File: src/rtl/host_regfile_pkg.sv
// Shared definitions for the host register file: register offsets, FSM state types and
// bit positions within CTRL and IRQ.
package host_regfile_pkg;

    localparam logic [31:0] REG_CTRL   = 32'h00;
    localparam logic [31:0] REG_CYCLES = 32'h04;
    localparam logic [31:0] REG_LENGTH = 32'h08;
    localparam logic [31:0] REG_INP_LO = 32'h0C;
    localparam logic [31:0] REG_INP_HI = 32'h10;
    localparam logic [31:0] REG_OUT_LO = 32'h14;
    localparam logic [31:0] REG_OUT_HI = 32'h18;
    localparam logic [31:0] REG_IRQ    = 32'h1C;

    localparam int unsigned CTRL_START_BIT  = 0;
    localparam int unsigned CTRL_DONE_BIT   = 1;
    localparam int unsigned IRQ_ENABLE_BIT  = 0;
    localparam int unsigned IRQ_PENDING_BIT = 1;

    typedef enum logic {
        H_IDLE,
        H_READ
    } host_state_t;

    typedef enum logic {
        C_IDLE,
        C_BUSY
    } ctrl_state_t;

endpackage

File: src/rtl/host_regfile.sv
// Host-visible control/status register file driving the add-by-one engine.
// Optional interrupt register and irq port are enabled by defining HOST_REGFILE_IRQ_EN.
module host_regfile
    import host_regfile_pkg::*;
#(
    parameter int unsigned HOST_ADDR_BITS = 8,
    parameter int unsigned HOST_DATA_BITS = 32,
    parameter int unsigned MEM_ADDR_BITS  = 64
) (
    input  logic                      clock,
    input  logic                      reset_n,
    input  logic                      host_req_valid,
    input  logic                      host_req_opcode,
    input  logic [HOST_ADDR_BITS-1:0] host_req_addr,
    input  logic [HOST_DATA_BITS-1:0] host_req_value,
    output logic                      host_req_deq,
    output logic                      host_resp_valid,
    output logic [HOST_DATA_BITS-1:0] host_resp_bits,
    output logic                      launch,
    input  logic                      finish,
    output logic [HOST_DATA_BITS-1:0] length,
    output logic [MEM_ADDR_BITS-1:0]  inp_baddr,
    output logic [MEM_ADDR_BITS-1:0]  out_baddr
`ifdef HOST_REGFILE_IRQ_EN
    ,
    output logic                      irq
`endif
);

    // Base addresses are split into a low host word and the remaining high bits.
    localparam int unsigned HI_BITS = MEM_ADDR_BITS - HOST_DATA_BITS;

    host_state_t host_state_q;
    ctrl_state_t ctrl_state_q;

    logic [HOST_DATA_BITS-1:0] resp_bits_q;
    logic                      resp_valid_q;
    logic                      launch_q;
    logic                      done_q;
    logic [HOST_DATA_BITS-1:0] cycles_q;
    logic [HOST_DATA_BITS-1:0] length_q;
    logic [MEM_ADDR_BITS-1:0]  inp_baddr_q;
    logic [MEM_ADDR_BITS-1:0]  out_baddr_q;

    logic [31:0]               word_addr;
    logic                      wr_acc;
    logic                      rd_acc;
    logic                      start_wr;
    logic                      cfg_wr;
    logic                      busy_finish;
    logic [HOST_DATA_BITS-1:0] rd_data;

    assign word_addr    = 32'(host_req_addr) & ~32'h3;
    assign host_req_deq = (host_state_q == H_IDLE) && host_req_valid;
    assign wr_acc       = host_req_deq && host_req_opcode;
    assign rd_acc       = host_req_deq && !host_req_opcode;
    assign start_wr     = wr_acc && (word_addr == REG_CTRL) && host_req_value[CTRL_START_BIT];
    // Engine configuration is frozen while a run is in flight.
    assign cfg_wr       = wr_acc && (ctrl_state_q == C_IDLE);
    assign busy_finish  = (ctrl_state_q == C_BUSY) && finish;

`ifdef HOST_REGFILE_IRQ_EN
    logic irq_enable_q;
    logic irq_pending_q;
`endif

    always_comb begin
        rd_data = '0;
        case (word_addr)
            REG_CTRL:   rd_data[CTRL_DONE_BIT] = done_q;
            REG_CYCLES: rd_data = cycles_q;
            REG_LENGTH: rd_data = length_q;
            REG_INP_LO: rd_data = inp_baddr_q[HOST_DATA_BITS-1:0];
            REG_INP_HI: rd_data = HOST_DATA_BITS'(inp_baddr_q >> HOST_DATA_BITS);
            REG_OUT_LO: rd_data = out_baddr_q[HOST_DATA_BITS-1:0];
            REG_OUT_HI: rd_data = HOST_DATA_BITS'(out_baddr_q >> HOST_DATA_BITS);
`ifdef HOST_REGFILE_IRQ_EN
            REG_IRQ: begin
                rd_data[IRQ_ENABLE_BIT]  = irq_enable_q;
                rd_data[IRQ_PENDING_BIT] = irq_pending_q;
            end
`endif
            default: rd_data = '0;
        endcase
    end

    // Host FSM: reads capture the pre-edge register view and answer one cycle later.
    always_ff @(posedge clock or negedge reset_n) begin
        if (!reset_n) begin
            host_state_q <= H_IDLE;
            resp_valid_q <= 1'b0;
            resp_bits_q  <= '0;
        end else begin
            resp_valid_q <= 1'b0;
            case (host_state_q)
                H_IDLE: begin
                    if (rd_acc) begin
                        resp_bits_q  <= rd_data;
                        resp_valid_q <= 1'b1;
                        host_state_q <= H_READ;
                    end
                end
                H_READ:  host_state_q <= H_IDLE;
                default: host_state_q <= H_IDLE;
            endcase
        end
    end

    always_ff @(posedge clock or negedge reset_n) begin
        if (!reset_n) begin
            ctrl_state_q <= C_IDLE;
            launch_q     <= 1'b0;
            done_q       <= 1'b0;
            cycles_q     <= '0;
        end else begin
            launch_q <= 1'b0;
            case (ctrl_state_q)
                C_IDLE: begin
                    if (start_wr) begin
                        launch_q     <= 1'b1;
                        done_q       <= 1'b0;
                        cycles_q     <= '0;
                        ctrl_state_q <= C_BUSY;
                    end
                end
                C_BUSY: begin
                    // The finishing cycle is counted as part of the run.
                    if (cycles_q != '1) begin
                        cycles_q <= cycles_q + HOST_DATA_BITS'(1);
                    end
                    if (finish) begin
                        done_q       <= 1'b1;
                        ctrl_state_q <= C_IDLE;
                    end
                end
                default: ctrl_state_q <= C_IDLE;
            endcase
        end
    end

    always_ff @(posedge clock or negedge reset_n) begin
        if (!reset_n) begin
            length_q    <= '0;
            inp_baddr_q <= '0;
            out_baddr_q <= '0;
        end else if (cfg_wr) begin
            case (word_addr)
                REG_LENGTH: length_q <= host_req_value;
                REG_INP_LO: inp_baddr_q[HOST_DATA_BITS-1:0] <= host_req_value;
                REG_INP_HI: inp_baddr_q[MEM_ADDR_BITS-1:HOST_DATA_BITS] <=
                                host_req_value[HI_BITS-1:0];
                REG_OUT_LO: out_baddr_q[HOST_DATA_BITS-1:0] <= host_req_value;
                REG_OUT_HI: out_baddr_q[MEM_ADDR_BITS-1:HOST_DATA_BITS] <=
                                host_req_value[HI_BITS-1:0];
                default: ;
            endcase
        end
    end

`ifdef HOST_REGFILE_IRQ_EN
    logic irq_wr;
    assign irq_wr = wr_acc && (word_addr == REG_IRQ);

    // A finish landing in the same cycle as a W1C keeps the interrupt pending.
    always_ff @(posedge clock or negedge reset_n) begin
        if (!reset_n) begin
            irq_enable_q  <= 1'b0;
            irq_pending_q <= 1'b0;
        end else begin
            if (irq_wr) begin
                irq_enable_q <= host_req_value[IRQ_ENABLE_BIT];
            end
            if (busy_finish && irq_enable_q) begin
                irq_pending_q <= 1'b1;
            end else if (irq_wr && host_req_value[IRQ_PENDING_BIT]) begin
                irq_pending_q <= 1'b0;
            end
        end
    end

    assign irq = irq_pending_q;
`else
    logic unused_busy_finish;
    assign unused_busy_finish = busy_finish;
`endif

    assign host_resp_valid = resp_valid_q;
    assign host_resp_bits  = resp_bits_q;
    assign launch          = launch_q;
    assign length          = length_q;
    assign inp_baddr       = inp_baddr_q;
    assign out_baddr       = out_baddr_q;

endmodule
File: config.mk
export PLATFORM = ihp-sg13g2
export DESIGN_NAME = host_regfile
export DESIGN_NICKNAME = d
export VERILOG_FILES = /design/src/rtl/host_regfile_pkg.sv /design/src/rtl/host_regfile.sv
export SDC_FILE = /design/constraint.sdc
export NUM_CORES = 1
export LEC_CHECK = 0
export BUFFER_PORTS_ARGS = -buffer_cell sg13g2_buf_2
export CELL_PAD_IN_SITES_DETAIL_PLACEMENT = 2
export CELL_PAD_IN_SITES_GLOBAL_PLACEMENT = 2
export CORE_MARGIN = 18
export CORE_UTILIZATION = 35
export DETAILED_ROUTE_END_ITERATION = 7
export PLACE_DENSITY = 0.76
export RECOVER_POWER = 25
export SLEW_MARGIN = 20
export SYNTH_ARGS = -nofsm -noshare
export SYNTH_HDL_FRONTEND = slang
export SYNTH_SLANG_ARGS = --single-unit
File: constraint.sdc
create_clock -name clock -period 1.3 [get_ports clock]
set_input_delay 0.26 -clock clock [delete_from_list [all_inputs] [get_ports clock]]
set_output_delay 0.26 -clock clock [all_outputs]
set_load 0.02 [all_outputs]
==> key figures, run 1 <==
Worst hold path
  – Min-delay worst type: input port to flop

GRT
  – First-pass GRT wire length: 78,700 um
  – Initial antenna violation count: 0
  – GRT Overall Usage: 9.59%
  – Vias in the first global route: 9,271
  – Pin count of the biggest net entering global routing: 9
  – Total grt overflow: 0

Detailed routing
  – Pre-antenna DRT Iters: 4
  – Vias per std cell: 6.64
  – WL/cell: 42.6 um
  – Via count: 8,469
  – Initial drt markers: 408
  – Total wire length: 54,400 um
  – DRC viols: 0
  – Final ANT Viol Nets: 0

Synth
  – Seq cells post-synth: 228
  – Top-area cell type share of the netlist area: 58.9%
  – Most frequent cell after synthesis: dfrbpq_1
  – YS warnings: 1
  – Synth cell count leaders: dfrbpq_1 (228), mux2_1 (193), a22oi_1 (99)
  – Unique masters post-synth: 35
  – Syn_nets: 872
  – Sequential area share after synthesis: 58.9%
  – Leading area contributor after synthesis: dfrbpq_1
  – Mapped Avg Cell Area: 22.9 sq um
  – Mapped Cells: 827
  – Top post-synthesis cells by area: dfrbpq_1 (59%), mux2_1 (18%), a22oi_1 (5.7%), nand3_1 (2.2%), buf_4 (1.7%)
  – Ys flop type: dfrbpq_1
  – Syn Std Cell Area: 0.0190 sq mm

Timing
  – Final min period: 1.35 ns
  – Setup Viol. Count Final: 13
  – Final period util: 104%
  – Worst-margin pin slew: 0.306 ns
  – Slew HR: 87.8%
  – Final hold violations: 0
  – Max Fclk: 0.741 GHz
  – Final TNS setup: -0.361 ns
  – Final clock skew: 0.00721 ns
  – Final worst slack: -0.0499 ns
  – RSZ-0062 raised after global routing: true
  – Slew Limit Fails: 0
  – Worst hold margin: 0.127 ns
  – Max-fanout violation count: 0

Die
  – Core box area: 0.0536 sq mm
  – Die Area: 0.0723 sq mm
  – Die width: 269 um
  – Initial Util: 35.4%
  – # Taps: 0
  – # IOs: 240
  – FP Rows: 61
  – Height of the die: 269 um

CTS
  – Clock sink count: 228
  – Worst-path clk slew: 0.03 ns
  – Clock buffer depth: 3
  – Clk Tree Root Cell: buf_8
  – CTS tree: built
  – CTS Hold Bufs: 0
  – CTS Buf Count: 38
  – Skew-Pair Late Insertion Delay: 0.30 ns
  – H-tree Lvls: 3

Placed design
  – # placed instances: 1,204
  – Buffers on Ports: 237
  – Hpwl dp: 41,400 um
  – GP Congestion: 0.546

Setup path
  – Critical Path RT: 1.45 ns
  – Worst setup SP type: flop
  – Worst setup path category: flop to flop
  – Arrival time worst endpoint: 1.50 ns
  – Crit end category: flop
  – CP Max Fanout: 7

Layout
  – Register Area: 0.0112 sq mm
  – N_diodes: 0
  – Multi-input logic area: 0.00687 sq mm
  – Non-filler instance count after layout: 1,275
  – Nets: 1,318
  – Share of cells above drive strength 1: 32.5%
  – P&R area growth vs syn: 31.9%
  – Fillers: 3,181

Pwr
  – Power Total: 17.8 mW
  – PD cells: 710 mW/mm^2
  – Leak Pwr: 1980 nW
  – Sw Ratio: 17.6%
  – Clock network power share: 35.3%
  – Flop pwr share: 57.7%
  – Power Internal: 14.6 mW
  – Total net switching power: 3.12 mW
  – Worst vdd ir: 35.6 mV
  – Logic pwr share: 7.1%

Status
  – Run status: complete, but fails checks
  – Failing checks: negative setup slack

Run
  – Maxcap violations: 0
-- critical path, stage by stage (launching register included) --
cell,delay [ns]
dfrbpq_1,0.19
nand4_1,0.20
nor4_2,0.21
buf_2,0.15
nand4_1,0.17
buf_4,0.16
a221oi_1,0.14
-- metal layers --
layer | vias up | global-route usage, % | wire length, um
Metal4 | 0 | 0.0954 | 651
Metal1 | 4165 | - | -
Metal3 | 103 | 15.8 | 25200
Metal2 | 4201 | 23.2 | 28500
Metal5 | - | 0 | 0
-- kinds of logic after synthesis --
| family | after synthesis | share of synthesized area (%) |
|---|---|---|
| mux | 194 | 18.7 |
| flops | 228 | 58.9 |
| buf+inv | 94 | 5.28 |
| compound gates | 151 | 8.65 |
| simple gates | 158 | 8.38 |
| xor+xnor | 2 | 0.153 |
-- worst paths after layout --
kind | slack [ns] | from | endpoint | cells past startpoint
hold reg to reg | 0.32 | host_resp_bits[13] | host_resp_bits[13] | 1
setup reg to reg | -0.05 | cycles_q[24] | cycles_q[17] | 6
min in group asynchronous | 0.55 | reset_n | inp_baddr[25] | 2
hold / removal | 0.13 | finish | ctrl_state_q | 2
setup / recovery | -0.05 | cycles_q[24] | cycles_q[17] | 6
max in group asynchronous | 0.15 | reset_n | host_resp_bits[4] | 4
-- final cells by class --
class / count / area share (%)
Clock inverter: 1 / 0.0435
Timing Repair Buffer: 482 / 20.8
Multi-Input combinational cell: 505 / 27.4
Inverter: 18 / 0.421
Clock buffer: 41 / 6.65
Sequential cell: 228 / 44.7
-- power by group through the flow --
stage	Sequential [mW]	Clock, mW	Combinational (mW)
CTS	10.3	6.28	1.27
detailed placement	10.3	0	1.25
global placement	10.3	0	1.22
floorplan	10.4	0	0.376
global route	10.3	6.53	1.34
finish	10.2	6.27	1.25
-- registers in the layout, indices dropped and copies added, names as in the netlist --
signal / count
launch: 1
done_q: 1
inp_baddr: 64
ctrl_state_q: 1
cycles_q: 32
host_resp_bits: 32
out_baddr: 64
host_state_q: 1
length: 32
-- timing repair --
item / 4_1_cts / 5_1_grt
pin swaps: 6 / 26
setup buffers: 11 / 18
gates resized for setup: 8 / 30
endpoints found under the setup margin: 26 / 31
-- through the flow --
stage	setup WS [ns]	instance area, sq um	utilization, %
6_report	-0.0499	25000	46.7
3_5_place_dp	-0.204	23100	43.1
5_1_grt	-0.122	25000	46.7
4_1_cts	0.0000911	24900	46.4
3_3_place_gp	-0.144	23100	43.1
2_1_floorplan	0.0138	19000	-
-- cell usage in the layout, fill, tap and decap left out, types with 2 or more instances in the layout --
master / n
a22oi_1: 99
a21o_1: 5
inv_4: 2
nand4_1: 14
and4_1: 11
dfrbpq_1: 224
nor2_1: 13
dfrbpq_2: 4
buf_4: 12
buf_2: 270
nand3_1: 47
mux2_1: 193
nor3_2: 3
or4_1: 3
a21oi_2: 15
buf_8: 52
nor2_2: 2
nor2b_1: 4
inv_1: 16
a221oi_1: 5
a21oi_1: 13
buf_1: 146
nor4_2: 5
and2_1: 18
nand2_2: 3
nor3_1: 3
buf_16: 43
and3_1: 10
o21ai_1: 14
nand2_1: 17
Power figures use the tool's default switching activity.
==> run 2: changes to the inputs <==
==> constraint.sdc (replaced) <==
create_clock -name clock -period 1.3 [get_ports clock]
set_input_delay 0.065 -clock clock [delete_from_list [all_inputs] [get_ports clock]]
set_output_delay 0.065 -clock clock [all_outputs]
set_load 0.02 [all_outputs]
==> run 2 against run 1 <==
Against the previous run:
- clock skew grew 0.0015 ns
- fmax increased by 6.6%
- the run now ends clean
- count of clock-buffer cells in the layout unchanged
- clock power barely moved
- global-route usage down 0.19 points
- first-iteration DRC count decreased by 17%
- power hardly changed
- hold slack worse by 0.092 ns
- design area fell by 0.79%
- critical endpoint is now cycles_q[3]
- die area unchanged
- register-to-register slack improved by 0.08 ns
- sequential cell count is the same
==> key figures, run 2 (synthesis gave the netlist of run 1 again) <==
Pwr
  – Sw Ratio: 17.5% (was 17.6%)
  – Leak Pwr: 1980 nW (about the same)
  – Power Internal: 14.7 mW (was 14.6 mW)
  – Worst vdd ir: 10.0 mV (was 35.6 mV)
  – Clock network power share: 35.2% (was 35.3%)
  – Power Total: 17.8 mW (about the same)
  – Total net switching power: 3.11 mW (was 3.12 mW)
  – Logic pwr share: 7.2% (was 7.1%)
  – PD cells: 716 mW/mm^2 (was 710 mW/mm^2)
  – Flop pwr share: 57.6% (was 57.7%)

Setup path
  – R2R depth: 7 (was 6)
  – Setup crit end: cycles_q[3] (was cycles_q[17])
  – Cell mode on critical path: and4_1 (was nand4_1)
  – Logic depth of the worst path, buffers included: 7 (was 6)
  – Worst setup SP type: flop (unchanged)
  – Max incr delay on CP: 0.20 ns (was 0.21 ns)
  – Critical Path RT: 1.46 ns (was 1.45 ns)
  – CP Max Fanout: 8 (was 7)
  – Arrival time worst endpoint: 1.42 ns (was 1.50 ns)
  – Critical path origin: cycles_q[14] (was cycles_q[24])
  – CP delay by family, top: simple AND/OR/NAND/NOR gates (unchanged)
  – Worst flop-to-flop path startpoint: cycles_q[14] (was cycles_q[24])
  – CP cell instances: buf_2 -> and4_1 -> and2_1 -> and4_1 -> nand3_1 -> buf_8 -> a22oi_1 (was nand4_1 -> nor4_2 -> buf_2 -> nand4_1 -> buf_4 -> a221oi_1)
  – Crit end category: flop (unchanged)
  – Worst path slowest cell: dfrbpq_1 (was nor4_2)
  – Worst setup path category: flop to flop (unchanged)
  – Slack of the worst reg-to-reg path: 0.03 ns (was -0.05 ns)
  – R2R Path End: cycles_q[3] (was cycles_q[17])
  – WP buf/inv: 2 (unchanged)

Timing
  – Slew Limit Fails: 0 (unchanged)
  – Final hold violations: 0 (unchanged)
  – Final worst slack: 0.0340 ns (was -0.0499 ns)
  – Final min period: 1.27 ns (was 1.35 ns)
  – Slew HR: 89.7% (was 87.8%)
  – Final period util: 97.4% (was 104%)
  – RSZ-0062 raised after global routing: true (unchanged)
  – Worst-margin pin slew: 0.258 ns (was 0.306 ns)
  – Max-fanout violation count: 0 (unchanged)
  – Worst hold margin: 0.0355 ns (was 0.127 ns)
  – Final clock skew: 0.00869 ns (was 0.00721 ns)
  – Setup Viol. Count Final: 0 (was 13)
  – Max Fclk: 0.790 GHz (was 0.741 GHz)

Detailed routing
  – Wire length on Metal3: 24,800 um (was 25,200 um)
  – Top routing layer in use: Metal4 (unchanged)
  – DRC viols: 0 (unchanged)
  – Final ANT Viol Nets: 0 (unchanged)
  – Total wire length: 53,200 um (was 54,400 um)
  – Pre-antenna DRT Iters: 5 (was 4)
  – Metal4 routed WL: 693 um (was 651 um)
  – WL/cell: 41.6 um (was 42.6 um)
  – Via count: 8,400 (was 8,469)
  – Initial drt markers: 339 (was 408)
  – Vias per std cell: 6.58 (was 6.64)
  – Metal2 Wirelength: 27,700 um (was 28,500 um)

Placed design
  – Place WS: -0.0215 ns (was -0.204 ns)
  – GP Congestion: 0.543 (was 0.546)
  – Buffers on Ports: 237 (unchanged)
  – Hpwl dp: 41,000 um (was 41,400 um)

GRT
  – GRT Overall Usage: 9.40% (was 9.59%)
  – Pin count of the biggest net entering global routing: 9 (unchanged)
  – Vias in the first global route: 9,120 (was 9,271)
  – Total grt overflow: 0 (unchanged)
  – Initial antenna violation count: 0 (unchanged)
  – First-pass GRT wire length: 77,600 um (was 78,700 um)

Die
  – Die width: 269 um (unchanged)
  – Initial Util: 35.4% (unchanged)
  – Core box area: 0.0536 sq mm (unchanged)
  – # Taps: 0 (unchanged)
  – Die Area: 0.0723 sq mm (unchanged)
  – FP Rows: 61 (unchanged)
  – # IOs: 240 (unchanged)
  – Height of the die: 269 um (unchanged)

Layout
  – Final core utilization: 46.3% (was 46.7%)
  – Commonest non-fill, non-tap cell in the layout: buf_2 (unchanged)
  – Most frequent cells in the layout: buf_2 (263), dfrbpq_1 (223), mux2_1 (193) (was buf_2 (270), dfrbpq_1 (224), mux2_1 (193))
  – Nets: 1,320 (was 1,318)
  – P&R area growth vs syn: 30.8% (was 31.9%)
  – Share of cells above drive strength 1: 30.7% (was 32.5%)
  – N_diodes: 0 (unchanged)
  – Fillers: 3,194 (was 3,181)

Run
  – Maxcap violations: 0 (unchanged)

CTS
  – Clk Tree Root Cell: buf_8 (unchanged)
  – Worst-path clk slew: 0.03 ns (about the same)
  – CTS tree: built (unchanged)
  – Skew-Pair Late Insertion Delay: 0.30 ns (about the same)
  – CTS Buf Count: 38 (unchanged)
  – Clock sink count: 228 (unchanged)
  – H-tree Lvls: 3 (unchanged)
  – Clock buffer depth: 3 (unchanged)

Status
  – Run status: complete, no violations (was complete, but fails checks)

Worst hold path
  – Min-delay worst type: input port to flop (unchanged)
[run 2: cell types whose count changed in the layout (fill, tap and decap cells not counted), moves of 6 or more]
cell,before,now
buf_1,146,138
buf_2,270,263
buf_8,52,46
buf_16,43,33
dlygate4sd3_1,0,31
[run 2: how the worst min path moves through the flow]
stage | start | endpoint | depth (start not counted)
after floorplan | finish | ctrl_state_q | 1
after global placement | finish | ctrl_state_q | 2
after detailed placement | finish | ctrl_state_q | 2
after CTS | host_req_value[7] | out_baddr[39] | 2
after global routing | host_req_value[7] | out_baddr[39] | 2
final | host_req_value[7] | out_baddr[39] | 2
[run 2: power groups by stage]
stage | combinational, mW | clock, mW | sequential (mW)
floorplan | 0.376 | 0 | 10.4
global placement | 1.18 | 0 | 10.3
detailed placement | 1.21 | 0 | 10.3
CTS | 1.28 | 6.28 | 10.2
global route | 1.37 | 6.54 | 10.3
finish | 1.28 | 6.27 | 10.2
[run 2: metal layers]
layer / global-route usage (%) / vias up
Metal5: 0 / -
Metal4: 0.0417 / 0
Metal3: 15.4 / 99
Metal2: 22.9 / 4153
Metal1: - / 4148
[run 2: area by class of cell]
type / count / area [sq um] / share of cell area [%]
Clock buffer: 41 / 1660 / 6.70
Clock inverter: 1 / 10.9 / 0.0439
Multi-Input combinational cell: 505 / 6850 / 27.6
Inverter: 18 / 105 / 0.424
Sequential cell: 228 / 11200 / 45.0
Timing Repair Buffer: 484 / 5020 / 20.2
[run 2: through the flow]
stage	cell area, sq um	TNS (ns)	cells
finish	24800	0	1277
global route	24800	-0.457	1277
CTS	24700	0	1263
detailed placement	22500	-0.0571	1182
global placement	22500	0	1181
floorplan	19000	0	827
[run 2: what timing repair did]
item                                    in CTS  in global routing
hold buffers                                31                  0
resized for setup                            2                 22
setup buffers                                8                 14
hold endpoints to repair                   139                  0
endpoints found under the setup margin      16                 31
pin swaps                                    5                 21
==> run 3: changes to the inputs <==
Settings changed: CORE_MARGIN 18 to default.
==> run 3 against run 2 <==
Against the previous run:
- the run now ends with negative setup slack unresolved
- non-clock buffer count fell by 16
- register-to-register slack got worse by 0.04 ns
- fmax fell by 3.0%
- critical endpoint is now cycles_q[18]
==> key figures, run 3 (synthesis gave the netlist of run 1 again) <==
Placed design
  – Hpwl dp: 40,200 um (was 41,000 um)
  – GP Congestion: 0.546 (was 0.543)
  – Place WS: -0.0687 ns (was -0.0215 ns)
  – # placed instances: 1,177 (was 1,182)
  – Buffers on Ports: 237 (unchanged)

Detailed routing
  – Metal2 Wirelength: 27,700 um (about the same)
  – WL/cell: 41.6 um (about the same)
  – DRC viols: 0 (unchanged)
  – Wire length on Metal3: 24,200 um (was 24,800 um)
  – Metal4 routed WL: 513 um (was 693 um)
  – Initial drt markers: 458 (was 339)
  – Pre-antenna DRT Iters: 4 (was 5)
  – Total wire length: 52,500 um (was 53,200 um)
  – Final ANT Viol Nets: 0 (unchanged)
  – Vias per std cell: 6.52 (was 6.58)
  – Via count: 8,223 (was 8,400)

CTS
  – H-tree Lvls: 3 (unchanged)
  – Clock sink count: 228 (unchanged)
  – Skew-Pair Late Insertion Delay: 0.30 ns (about the same)
  – CTS Buf Count: 38 (unchanged)
  – Clock buffer depth: 3 (unchanged)
  – CTS tree: built (unchanged)
  – Worst-path clk slew: 0.03 ns (about the same)
  – Clk Tree Root Cell: buf_8 (unchanged)

Status
  – Failing checks: negative setup slack
  – Run status: complete, but fails checks (was complete, no violations)

Timing
  – Max Fclk: 0.766 GHz (was 0.790 GHz)
  – RSZ-0062 raised after global routing: true (unchanged)
  – Setup Viol. Count Final: 2 (was 0)
  – Final min period: 1.30 ns (was 1.27 ns)
  – Final clock skew: 0.00988 ns (was 0.00869 ns)
  – Final period util: 100% (was 97.4%)
  – Max-fanout violation count: 0 (unchanged)
  – Worst-margin pin slew: 0.297 ns (was 0.258 ns)
  – Final hold violations: 0 (unchanged)
  – Final worst slack: -0.00493 ns (was 0.0340 ns)
  – Slew HR: 88.2% (was 89.7%)
  – Slew Limit Fails: 0 (unchanged)

Setup path
  – Crit end category: flop (unchanged)
  – CP Max Fanout: 6 (was 8)
  – Worst setup path category: flop to flop (unchanged)
  – Critical Path RT: 1.44 ns (was 1.46 ns)
  – Arrival time worst endpoint: 1.45 ns (was 1.42 ns)
  – Worst setup SP type: flop (unchanged)

Layout
  – Non-filler instance count after layout: 1,261 (was 1,277)
  – Most frequent cells in the layout: buf_2 (261), dfrbpq_1 (224), mux2_1 (193) (was buf_2 (263), dfrbpq_1 (223), mux2_1 (193))
  – Share of cells above drive strength 1: 30.1% (was 30.7%)
  – Commonest non-fill, non-tap cell in the layout: buf_2 (unchanged)
  – Nets: 1,304 (was 1,320)
  – Fillers: 3,204 (was 3,194)
  – Multi-input logic area: 0.00683 sq mm (was 0.00685 sq mm)
  – P&R area growth vs syn: 30.4% (was 30.8%)
  – Register Area: 0.0112 sq mm (about the same)
  – N_diodes: 0 (unchanged)

GRT
  – Vias in the first global route: 8,998 (was 9,120)
  – Initial antenna violation count: 0 (unchanged)
  – First-pass GRT wire length: 76,300 um (was 77,600 um)
  – Total grt overflow: 0 (unchanged)
  – GRT Overall Usage: 9.36% (was 9.40%)
  – Pin count of the biggest net entering global routing: 9 (unchanged)

Die
  – FP Rows: 61 (unchanged)
  – # Taps: 0 (unchanged)
  – Die width: 268 um (was 269 um)
  – Die Area: 0.0717 sq mm (was 0.0723 sq mm)
  – Initial Util: 35.4% (unchanged)
  – Height of the die: 268 um (was 269 um)
  – # IOs: 240 (unchanged)
  – Core box area: 0.0536 sq mm (unchanged)

Pwr
  – Worst vdd ir: 11.3 mV (was 10.0 mV)
  – PD cells: 716 mW/mm^2 (about the same)
  – Leak Pwr: 1990 nW (was 1980 nW)

Worst hold path
  – Min-delay worst type: input port to asynchronous set/reset pin (was input port to flop)

Run
  – Maxcap violations: 0 (unchanged)
-- run 3: power by group --
part | internal (mW) | switching (mW)
logic | 0.562 | 0.692
clock network | 4.08 | 2.13
registers | 10.0 | 0.232
total | 14.7 | 3.06
-- run 3: final timing paths --
check                      cells after the start           endpoint               from  slack (ns)
max in group asynchronous                      5      inp_baddr[21]            reset_n        0.18
min reg2reg                                    2  host_resp_bits[1]  host_resp_bits[1]        0.31
max reg2reg                                    6       cycles_q[18]       cycles_q[12]      -0.005
min                                            1      out_baddr[12]            reset_n        0.07
min in group clock                             3  host_resp_bits[1]    host_req_opcode        0.10
max                                            6       cycles_q[18]       cycles_q[12]      -0.005
-- run 3: final cells by class --
| cell class | count | share of cell area, % |
|---|---|---|
| repair buffers | 468 | 20.0 |
| clock inverters | 1 | 0.0440 |
| clock buffers | 41 | 6.72 |
| inverters | 18 | 0.440 |
| multi-input cells | 505 | 27.6 |
| flip-flops and latches | 228 | 45.2 |
-- run 3: through the flow --
| stage | utilization (%) | power (mW) | TNS, ns | cell area [sq um] | hold slack, ns |
|---|---|---|---|---|---|
| floorplan | - | 10.8 | 0 | 19000 | 0.139 |
| global route | 46.2 | 18.2 | -1.72 | 24700 | 0.0674 |
| detailed placement | 42.1 | 11.5 | -2.61 | 22600 | 0.230 |
| finish | 46.2 | 17.7 | -0.00966 | 24700 | 0.0687 |
| global placement | 42.1 | 11.5 | -0.170 | 22600 | 0.231 |
| CTS | 46.4 | 17.8 | -0.00529 | 24800 | 0.0227 |
-- run 3: worst max-delay path, cell delays in order, from the launching register on --
cell,delay [ns]
dfrbpq_2,0.19
nand4_1,0.22
nor4_2,0.20
buf_2,0.14
nand4_1,0.11
buf_4,0.13
a221oi_1,0.15
-- run 3: timing repair --
item	CTS	global route
endpoints found under the hold margin	146	0
hold buffers	32	0
setup endpoints to repair	30	74
pin swaps	6	4
setup buffers	8	4
resized for setup	6	10
-- run 3: layer usage --
| metal | vias up | part of all wire, % | track usage (%) |
|---|---|---|---|
| Metal4 | 0 | 0.98 | 0.0120 |
| Metal5 | - | 0 | 0 |
| Metal2 | 4010 | 53 | 22.6 |
| Metal1 | 4127 | - | - |
| Metal3 | 86 | 46 | 15.5 |
